===== config.mk =====
export PLATFORM = ihp-sg13g2
export DESIGN_NAME = load_store_unit
export DESIGN_NICKNAME = d
export VERILOG_FILES = /design/src/rtl/load_store_unit_pkg.sv /design/src/rtl/load_store_unit_load_align.sv /design/src/rtl/load_store_unit.sv
export SDC_FILE = /design/constraint.sdc
export NUM_CORES = 1
export LEC_CHECK = 0
export ABC_CLOCK_PERIOD_IN_PS = 4880
export BUFFER_PORTS_ARGS = -buffer_cell sg13g2_buf_1
export CAP_MARGIN = 20
export CORE_MARGIN = 35
export CORE_UTILIZATION = 50
export CTS_BUF_LIST = sg13g2_buf_2 sg13g2_buf_4 sg13g2_buf_8
export DETAILED_ROUTE_END_ITERATION = 8
export HOLD_SLACK_MARGIN = 0.03
export PLACE_DENSITY = 0.84
export SYNTH_ARGS = -nofsm -noshare
export SYNTH_HDL_FRONTEND = slang
export SYNTH_SLANG_ARGS = --single-unit

===== constraint.sdc =====
create_clock -name clk -period 4.88 [get_ports clk]
set_input_delay 0.244 -clock clk [delete_from_list [all_inputs] [get_ports clk]]
set_output_delay 0.244 -clock clk [all_outputs]
set_load 0.005 [all_outputs]

===== src/rtl/load_store_unit_pkg.sv =====
// Shared LSU definitions: instruction IDs, FSM state encoding and decode helpers.
package load_store_unit_pkg;

   localparam logic [5:0] INSTR_ADD = 6'h00;
   localparam logic [5:0] INSTR_LB  = 6'h10;
   localparam logic [5:0] INSTR_LH  = 6'h11;
   localparam logic [5:0] INSTR_LW  = 6'h12;
   localparam logic [5:0] INSTR_LBU = 6'h13;
   localparam logic [5:0] INSTR_LHU = 6'h14;
   localparam logic [5:0] INSTR_SB  = 6'h18;
   localparam logic [5:0] INSTR_SH  = 6'h19;
   localparam logic [5:0] INSTR_SW  = 6'h1a;

   typedef enum logic [1:0] {
      LSU_IDLE,
      LSU_REQ,
      LSU_WAIT,
      LSU_DONE
   } lsu_state_e;

   function automatic logic is_load_op(input logic [5:0] id);
      return id inside {INSTR_LB, INSTR_LH, INSTR_LW, INSTR_LBU, INSTR_LHU};
   endfunction

   function automatic logic is_store_op(input logic [5:0] id);
      return id inside {INSTR_SB, INSTR_SH, INSTR_SW};
   endfunction

   function automatic logic is_mem_op(input logic [5:0] id);
      return is_load_op(id) || is_store_op(id);
   endfunction

   // Low address bits that are meaningful for the access size; the rest must be zero.
   function automatic logic [1:0] offset_mask(input logic [5:0] id);
      logic [1:0] m;
      case (id)
         INSTR_LB, INSTR_LBU, INSTR_SB: m = 2'b11;
         INSTR_LH, INSTR_LHU, INSTR_SH: m = 2'b10;
         default:                       m = 2'b00;
      endcase
      return m;
   endfunction

endpackage


===== src/rtl/load_store_unit_load_align.sv =====
// Combinational load extraction: shifts the read word by the byte offset and extends it.
module load_align
   import load_store_unit_pkg::*;
(
   input  logic [31:0] rdata,
   input  logic [1:0]  offset,
   input  logic [5:0]  instr_id,
   output logic [31:0] data
);

   logic [31:0] shifted;

   assign shifted = rdata >> {offset, 3'b000};

   always_comb begin
      data = shifted;
      case (instr_id)
         INSTR_LB:  data = {{24{shifted[7]}}, shifted[7:0]};
         INSTR_LBU: data = {24'h000000, shifted[7:0]};
         INSTR_LH:  data = {{16{shifted[15]}}, shifted[15:0]};
         INSTR_LHU: data = {16'h0000, shifted[15:0]};
         default:   data = shifted;
      endcase
   end

endmodule


===== src/rtl/load_store_unit.sv =====
// Memory-stage load/store unit: one word-aligned bus transaction per load or store.
// Optional LSU_MISALIGN_TRAP_EN: misaligned accesses trap instead of being aligned down.
module load_store_unit
   import load_store_unit_pkg::*;
(
   input  logic        clk,
   input  logic        rst,
   input  logic        op_valid,
   input  logic [5:0]  instr_id,
   input  logic [31:0] addr,
   input  logic [31:0] store_data,
   input  logic [4:0]  rd_addr,
   output logic        mem_req,
   output logic        mem_we,
   output logic [31:0] mem_addr,
   output logic [31:0] mem_wdata,
   output logic [3:0]  mem_wstrb,
   input  logic        mem_ready,
   input  logic        mem_rvalid,
   input  logic [31:0] mem_rdata,
   output logic [31:0] load_data,
   output logic        load_data_valid,
   output logic [4:0]  load_rd_addr,
   output logic        stall_out,
   output logic        misaligned_out
);

   lsu_state_e  state_q, state_d;
   logic        accept;
   logic        trap;
   logic [1:0]  offset;
   logic [3:0]  wstrb_fmt;
   logic [31:0] wdata_fmt;
   logic [31:0] aligned_data;

   logic [5:0]  instr_q;
   logic [1:0]  offset_q;
   logic [4:0]  rd_q;
   logic        we_q;
   logic [31:0] addr_q;
   logic [31:0] wdata_q;
   logic [3:0]  wstrb_q;
   logic [31:0] load_data_q;
   logic        load_valid_q;
   logic [4:0]  load_rd_q;
   logic        mis_q;

   assign accept = (state_q == LSU_IDLE) && op_valid && is_mem_op(instr_id);
   // Offset is aligned down to the access size; only reachable misaligned in non-trap builds.
   assign offset = addr[1:0] & offset_mask(instr_id);

`ifdef LSU_MISALIGN_TRAP_EN
   assign trap = |(addr[1:0] & ~offset_mask(instr_id));
`else
   assign trap = 1'b0;
`endif

   always_comb begin
      wstrb_fmt = 4'b0000;
      wdata_fmt = 32'h0;
      case (instr_id)
         INSTR_SB: begin
            wstrb_fmt = 4'b0001 << offset;
            wdata_fmt = {4{store_data[7:0]}};
         end
         INSTR_SH: begin
            wstrb_fmt = offset[1] ? 4'b1100 : 4'b0011;
            wdata_fmt = {2{store_data[15:0]}};
         end
         INSTR_SW: begin
            wstrb_fmt = 4'b1111;
            wdata_fmt = store_data;
         end
         default: ;
      endcase
   end

   always_comb begin
      state_d = state_q;
      unique case (state_q)
         LSU_IDLE: if (accept) state_d = trap ? LSU_DONE : LSU_REQ;
         LSU_REQ:  if (mem_ready) state_d = is_load_op(instr_q) ? LSU_WAIT : LSU_DONE;
         LSU_WAIT: if (mem_rvalid) state_d = LSU_DONE;
         LSU_DONE: state_d = LSU_IDLE;
      endcase
   end

   load_align u_load_align (
      .rdata    (mem_rdata),
      .offset   (offset_q),
      .instr_id (instr_q),
      .data     (aligned_data)
   );

   always_ff @(posedge clk or posedge rst) begin
      if (rst) begin
         state_q      <= LSU_IDLE;
         instr_q      <= INSTR_ADD;
         offset_q     <= 2'b00;
         rd_q         <= 5'd0;
         we_q         <= 1'b0;
         addr_q       <= 32'h0;
         wdata_q      <= 32'h0;
         wstrb_q      <= 4'b0000;
         load_data_q  <= 32'h0;
         load_valid_q <= 1'b0;
         load_rd_q    <= 5'd0;
         mis_q        <= 1'b0;
      end else begin
         state_q      <= state_d;
         load_valid_q <= 1'b0;
         mis_q        <= 1'b0;
         if (accept) begin
            instr_q  <= instr_id;
            offset_q <= offset;
            rd_q     <= rd_addr;
            mis_q    <= trap;
            if (!trap) begin
               we_q    <= is_store_op(instr_id);
               addr_q  <= {addr[31:2], 2'b00};
               wdata_q <= wdata_fmt;
               wstrb_q <= wstrb_fmt;
            end
         end
         if (state_q == LSU_WAIT && mem_rvalid) begin
            load_data_q  <= aligned_data;
            load_rd_q    <= rd_q;
            load_valid_q <= 1'b1;
         end
      end
   end

   assign mem_req         = (state_q == LSU_REQ);
   assign mem_we          = we_q;
   assign mem_addr        = addr_q;
   assign mem_wdata       = wdata_q;
   assign mem_wstrb       = wstrb_q;
   assign load_data       = load_data_q;
   assign load_data_valid = load_valid_q;
   assign load_rd_addr    = load_rd_q;
   assign misaligned_out  = mis_q;
   assign stall_out       = accept || (state_q == LSU_REQ) || (state_q == LSU_WAIT);

endmodule


==> After elaboration in Yosys (flattened, before gate mapping) <==
Cells that the tools add are included.
{ "word_totals": {"reg_bits": 120, "latchBits": 0, "mem_bits_rw": 0, "mem_bits_ro": 0, "inputBits": 112, "output_inout_bits": 110, "wordCells": 57, "memories": 0} }
{ "op_classes": {"n_addsub": 0, "multipliers": 0, "n_div": 0, "order_cmp": 0, "n_eq_ne": 19, "shift": 2, "n_mux": 11, "bitwise_logic": 1, "n_reduce_logical": 13} }
{ "op_table": {"columns": ["op", "n"], "rows": [
  ["$pmux W32 S4", 1],
  ["$pmux W32 S3", 1],
  ["$eq A6 B5 Y1 const B", 13],
  ["$shr A32 B5 Y32", 1],
  ["$pmux W4 S3", 1],
  ["$reduce_bool A5 Y1", 2],
  ["$pmux W2 S4", 1],
  ["$mux W2", 3],
  ["$reduce_or A3 Y1", 2],
  ["$eq A2 B2 Y1 const B", 2],
  ["$mux W4", 1],
  ["$ne A2 B2 Y1 const B", 2],
  ["$pmux W2 S2", 1],
  ["$shl A1 B2 Y4 const A", 1],
  ["$logic_and A1 B1 Y1", 3],
  ["$logic_or A1 B1 Y1", 3],
  ["$reduce_and A3 Y1", 1],
  ["$reduce_bool A3 Y1", 1],
  ["$and A2 B2 Y2", 1],
  ["$eq A2 B1 Y1 const B", 1],
  ["$logic_not A2 Y1", 1],
  ["$mux W1", 2],
  ["$ne A2 B1 Y1 const B", 1]
]} }

==> Logic depth before layout (Yosys ltp) <==
Gate-level depths: netlist of run 1.
{ "logic_depth": {"depth_word": 6, "ltp_mapped": 8, "depth_no_buf": 4} }

==> Cells and area by module <==
A second synthesis of run 1 with hierarchy kept.
{ "hier_totals": {"hier_cells": 520, "area_unflattened_um2": 10973.0} }
{ "modules_own_cells": {"columns": ["module", "instances", "cells_each", "area_each_um2", "seq_area_each_um2"], "rows": [
  ["load_store_unit", 1, 419, 9721.3, 5878.7],
  ["load_align", 1, 101, 1251.6, 0.0]
]} }

==> Worst setup path before layout of run 1 <==
Ideal clock, no wire load.
{ "synth_timing": {"path_type": "in2out", "startpoint": "input instr_id[3]", "endpoint": "output stall_out", "arrival_ps": 864, "required_ps": 4636, "slack_ps": 3772, "stages": 7, "path_buffers": 3, "cell_sequence": "buf_8 o21ai_1 a21oi_2 nor2_2 buf_8 buf_8 or3_1"} }
{ "synth_via": {"elab_chain_cells": 6, "word_cells_on_any_way": 14, "cone_classes": "eq/ne: 8; reduce/logical: 6"} }
{ "synth_rtl": {"columns": ["item", "line", "rtl"], "rows": [
  ["start: declaration", "load_store_unit.sv:9", "input logic [5:0] instr_id,"],
  ["$eq A6 B5 Y1 (on tied branches)", "load_store_unit_pkg.sv:22, load_store_unit_pkg.sv:26", null],
  ["$reduce_bool A5 Y1 or $reduce_bool A3 Y1 (tied branches)", "load_store_unit_pkg.sv:22, load_store_unit_pkg.sv:26", null],
  ["$logic_or A1 B1 Y1 *", "load_store_unit_pkg.sv:30", "return is_load_op(id) || is_store_op(id);"],
  ["$logic_and A1 B1 Y1 *", "load_store_unit.sv:48", "assign accept = (state_q == LSU_IDLE) && op_valid && is_mem_op(instr_id);"],
  ["$logic_or A1 B1 Y1 * (2 in a row)", "load_store_unit.sv:142", "assign stall_out = accept || (state_q == LSU_REQ) || (state_q == LSU_WAIT);"],
  ["end: declaration", "load_store_unit.sv:24", "output logic stall_out,"]
]} }
Every way passes the cells marked *; elsewhere a longest branch is shown, timed or not.

==> Final worst setup path of run 1 <==
{ "layout_timing": {"startpoint": "register state_q[0]", "endpoint": "register addr_q[24] (netlist: mem_addr[24])"} }
{ "layout_via": {"elab_chain_cells": 3} }
{ "layout_rtl": {"columns": ["item", "line", "rtl"], "rows": [
  ["start: declaration", "load_store_unit.sv:28", "lsu_state_e state_q, state_d;"],
  ["start signal: assignment", "load_store_unit.sv:110", "state_q <= state_d;"],
  ["$logic_not A2 Y1", "load_store_unit.sv:48", null],
  ["$logic_and A1 B1 Y1 (2 in a row)", "load_store_unit.sv:48", null],
  ["end signal: assignment", "load_store_unit.sv:120", "addr_q <= {addr[31:2], 2'b00};"],
  ["end: declaration", "load_store_unit.sv:40", "logic [31:0] addr_q;"]
]} }
Every way passes these cells.
A chain may end at the register's enable or synchronous reset.

==> results.toml, run 1 <==
[timing]
slew_viol_final = 0
fin_crit_ns = 1.626
max_slew_margin_pct = 86.06
drv_fanout = 1
fin_skew_ns = 0.005386
fin_crit_sh_pct = 33.33
tns_ns = 0
hold_viol = 0
max_freq_mhz = 614.9
setup_viol = 0
rsz0062_at_grt = "false"
tightest_slew_ns = 0.3495
fin_hold_ws_ns = 0.1312

[clock_network]
clkTransAtPathRegs_ns = 0.02
cts.sinks = 120
cts-resized-gates = 0
clockBufferDepth = 3
clockRootBuffer = "buf_8"
clkLatencyLatePin_ns = 0.30
h-tree-depth = 5
numCtsBuffers = 49
ctsHoldBuffers = 0
cts_tree = "built"
post-cts-setup-buffer-count = 0

[floorplan]
fp.dieW_um = 217.1
io_pins = 222
fp.dieH_um = 217.1
dieArea_mm2 = 0.04714
core_mm2 = 0.02110
rows = 38
n_tap_cell = 0
start_util_pct = 51.29

[setup_path]
cpMaxStageDelayCell = "buf_1"
ff2ff_setup_slack_ns = 3.25
path_max_fanout = 8
worstReg2RegStart = "state_q[0]"
worstSetupPathType = "register to register"
r2r_end = "mem_addr[24]"
cp-start-kind = "register"
arrival_ns = 1.80
end_kind = "register"
path_buf_inv = 4
cp_data_required_time_ns = 5.06
ff2ff_path_depth = 8
crit_path_frequent_cell = "buf_1"
crit_path_cell_trace = "nor2_2 > and3_1 > nand2_2 > buf_1 > buf_1 > buf_1 > buf_1 > mux2_1"
critPathTopFamily = "buffers and inverters"
cpPeakStageDelay_ns = 0.25

[grt]
grt_pass1_vias = 5538
grt_pass1_wl_mm = 44.22
grt_max_degree = 17
antenna_found_initial = 0
grt_overflow = 0
grtUsageTotal_pct = 8.438

[hold_path]
min_from = "addr[22]"
hp-class = "input pin to register"
whs_path_depth = 2
holdPathEnd = "mem_addr[22]"

[final_layout]
layout-drive-gt1-share_pct = 7.355
diodes = 0
nets = 949
utilization_pct = 63.97
area_growth_pct = 24.71

[placed_design]
dp_hpwl_mm = 25.24
port_buffers = 218
gp_congestion = 0.6294

[route]
dr.pass1.iters = 5
wl_metal4_mm = 1.069
drtAntennaViolNets = 0
drc_errors = 0
wl_metal3_mm = 13.96
viasPerCell = 6.307
vias = 5317
dr.first_iter.drc_count = 364
wl_metal2_mm = 15.53
drt_wl_total_mm = 30.56
wl_per_cell_um = 36.25

[power]
leakage_nw = 576.0
total_power_w = 0.003790
ir_drop_mv = 7.895
power_density_mw_per_mm2 = 280.8

[status]
violations = "max-fanout violations"
status = "complete, but fails checks"

[run]
maxCapViolations = 0

[synthesis]
synth.ff_latch_count = 120
syn_avg_cell_area_um2 = 19.78
yosysUniqueCellTypes = 38
synth_flop_cell = "dfrbpq_1"
syn_inst = 547
ys_seq_area_share_pct = 54.33
synth_area_mm2 = 0.01082
synth_warnings = 1
cell type report:
| cell class | instances | area [µm²] |
|---|---|---|
| fillers | 1000 | 7602 |
| flip-flops and latches | 120 | 5879 |
| multi-input cells | 348 | 4164 |
| repair buffers | 285 | 2068 |
| clock buffers | 49 | 1156 |
| inverters | 30 | 163.3 |
| clock inverters | 8 | 43.55 |
| tie cells | 3 | 21.77 |
synth_stat cells (all sizes together) (2+ instances only):
cell type | count | share of area [%]
nor3 | 3 | 0.32
or4 | 2 | 0.27
nand2b | 6 | 0.60
xor2 | 2 | 0.27
nand2 | 31 | 2.1
a21oi | 13 | 1.2
nand3 | 38 | 3.2
nor4 | 10 | 1.2
nand4 | 15 | 1.5
and2 | 9 | 0.75
and3 | 2 | 0.23
buf | 48 | 5.6
dfrbpq | 120 | 54
or3 | 2 | 0.23
nor2b | 6 | 0.54
inv | 30 | 1.5
nor2 | 8 | 0.67
or2 | 10 | 0.84
mux2 | 85 | 14
and4 | 2 | 0.27
o21ai | 57 | 4.8
a22oi | 31 | 3.1
a21o | 13 | 1.5
per-stage QoR:
stage          setup WS [ns]  area, µm²  cells
3_5_place_dp           2.978      12300    786
3_3_place_gp           3.100      12300    786
4_1_cts                3.263      13500    843
2_1_floorplan          2.373      10840    549
5_1_grt                3.155      13500    843
6_report               3.254      13500    843
registers in the layout, indices dropped and copies added (netlist names):
name,count
load_data,32
mem_wdata,32
mem_addr,30
instr_q,6
load_rd_addr,5
rd_q,5
mem_wstrb,4
offset_q,2
state_q,2
load_data_valid,1
mem_we,1
placed cells by master (no fill, tap or decap), types with 5 or more instances in the layout:
cell type,n
nor4_1,8
or2_1,10
o21ai_1,57
nand2_1,30
a22oi_1,31
dfrbpq_1,120
inv_1,38
nand4_1,15
buf_8,49
a21oi_1,11
and2_1,9
buf_1,285
nand3_1,38
mux2_1,85
a21o_1,13
nor2b_1,5
worst max-delay path by stage:
stage                 from            to  depth (start not counted)
3_3_place_gp   instr_id[2]  mem_addr[21]                         10
2_1_floorplan          rst    instr_q[0]                          1
3_5_place_dp   instr_id[2]  mem_addr[27]                         10
5_1_grt         state_q[0]  mem_addr[24]                          8
6_report        state_q[0]  mem_addr[24]                          8
4_1_cts         state_q[0]  mem_addr[24]                          8
logic make-up after synthesis:
logic type / after synthesis / synth area share, %
other: 1 / 0.06708
buffers and inverters: 78 / 7.127
AOI/OAI and AO/OA: 115 / 10.74
muxes: 86 / 14.61
xor gates and xnor gates: 2 / 0.2683
DFF: 120 / 54.33
and+or+nand+nor: 145 / 12.86
routing by layer:
layer / global-route usage [%] / share of wire, %
Metal5: 0 / 0
Metal4: 0.2168 / 3.5
Metal3: 13.71 / 46
Metal2: 20.53 / 51
report_power, final:
group,internal [W],switching (W),total (W)
registers,0.00184,0.000137,0.00197
logic,0.000351,0.000376,0.000727
clock network,0.000737,0.000351,0.00109
total,0.00292,0.000865,0.00379
worst reg2reg max path, stage by stage, from the launching register on:
cell and delay, ns:
dfrbpq_1 0.24, nor2_2 0.08, and3_1 0.11, nand2_2 0.05, buf_1 0.17, buf_1 0.18
buf_1 0.20, buf_1 0.25, mux2_1 0.21
Note: power is estimated with default switching activity, not from simulation.
==> inputs of run 2 (changes only) <==
ABC_CLOCK_PERIOD_IN_PS = 1600   (was 4880)
clock period = 1.6 ns   (was 4.88 ns; I/O delays follow)
==> results.toml, run 2 (synthesis gave the netlist of run 1 again) <==
[setup_path]
path_max_fanout = 6
arrival_ns = 1.41
end_kind = "output port"
cp-start-kind = "register"
worstSetupPathType = "register to output port"
cp_data_required_time_ns = 1.52

[timing]
drv_fanout = 1
max_slew_margin_pct = 87.60
rsz0062_at_grt = "false"
fin_crit_sh_pct = 93.06
fin_crit_ns = 1.489
tns_ns = 0
max_freq_mhz = 671.6
fin_hold_ws_ns = 0.05698
tightest_slew_ns = 0.3109
hold_viol = 0
slew_viol_final = 0
fin_skew_ns = 0.005949
setup_viol = 0

[final_layout]
final_common_cell = "buf_1"
design_area_mm2 = 0.01454
nets = 1016
layout-drive-gt1-share_pct = 7.363
ff_latch_area_mm2 = 0.005879
multi_input_area_mm2 = 0.004164
fill_cells = 911
stdcell_count = 910
final_cell_mix = "288 x buf_1, 120 x dfrbpq_1, 85 x mux2_1"
area_growth_pct = 34.32
diodes = 0

[placed_design]
dp_hpwl_mm = 25.37
dp.cells = 793
port_buffers = 218
post_dp_cell_area_mm2 = 0.01236
gp_congestion = 0.6285

[floorplan]
n_tap_cell = 0
fp.dieW_um = 217.1
dieArea_mm2 = 0.04714
core_mm2 = 0.02110
fp.dieH_um = 217.1
rows = 38
start_util_pct = 51.29
io_pins = 222

[grt]
grtUsageTotal_pct = 8.957
grt_overflow = 0
grt_max_degree = 17
grt_pass1_wl_mm = 46.84
antenna_found_initial = 0
grt_pass1_vias = 5806

[clock_network]
numCtsBuffers = 49
clkTransAtPathRegs_ns = 0.02
clockRootBuffer = "buf_8"
cts.sinks = 120
h-tree-depth = 5
clockBufferDepth = 3
cts_tree = "built"
clkLatencyLatePin_ns = 0.30

[route]
wl_per_cell_um = 35.83
drc_errors = 0
drtAntennaViolNets = 0
vias = 5698
dr.pass1.iters = 5
dr.first_iter.drc_count = 420
drt_wl_total_mm = 32.60
viasPerCell = 6.262

[status]
violations = "max-fanout violations"
status = "complete, but fails checks"

[power]
p_int_w = 0.009003
ir_drop_mv = 11.64
power_density_mw_per_mm2 = 803.9
combPwrFrac_pct = 20.1
power_switching_w = 0.002681
power_frac_seq_pct = 51.6
clockPowerShare_pct = 28.3
swShare_pct = 22.95
leakage_nw = 535.4

[hold_path]
hp-class = "input pin to register"

[run]
maxCapViolations = 0
run 2: metal layers:
metal	share of wire [%]	GRT usage, %	wire length, µm
Metal2	52	22.41	16930
Metal5	0.074	0	24
Metal4	3.6	0.08132	1188
Metal3	44	14.18	14460
run 2: final timing paths:
path	startpoint	endpoint	slack [ns]	depth (start not counted)
max	state_q[0]	stall_out	0.11	6
min	store_data[16]	mem_wdata[16]	0.06	3
max reg2reg	state_q[0]	mem_wdata[0]	0.29	6
min reg2reg	instr_q[4]	instr_q[4]	0.29	1
max in group asynchronous	rst	mem_wdata[11]	0.96	4
min in group asynchronous	rst	mem_addr[30]	0.21	3
run 2: layout make-up:
type	count	area share, %
Multi-Input combinational cell	348	28.65
Sequential cell	120	40.44
Clock buffer	49	7.952
Clock inverter	8	0.2996
Timing Repair Buffer	352	21.37
Inverter	30	1.136
Tie cell	3	0.1498
run 2: worst max-delay path: stages, from the launching register on:
cell	delay, ns
dfrbpq_1	0.21
nor2_2	0.12
nand3_1	0.23
nor2_2	0.14
buf_1	0.18
or3_1	0.13
buf_1	0.10
run 2: power groups by stage:
stage          logic (W)  clock network, W  registers [W]
2_1_floorplan    0.00124                 0        0.00595
3_3_place_gp     0.00217                 0        0.00599
3_5_place_dp     0.00224                 0        0.00605
4_1_cts          0.00235           0.00332        0.00602
5_1_grt          0.00259           0.00348        0.00611
6_report         0.00235           0.00331        0.00603
run 2: repair_timing:
action                    in CTS  in global routing
hold endpoints to repair      60                  0
hold buffers                  60                  0
resized for setup              0                  0
setup buffers                  0                  0
run 2: metrics by stage:
stage	utilization [%]	worst slack (ns)	total power [W]
floorplan	-	0.2597	0.007191
global placement	58.53	0.3202	0.008159
detailed placement	58.57	0.2320	0.008292
CTS	68.89	0.1068	0.01169
global route	68.89	0.004368	0.01218
finish	68.89	0.1110	0.01168
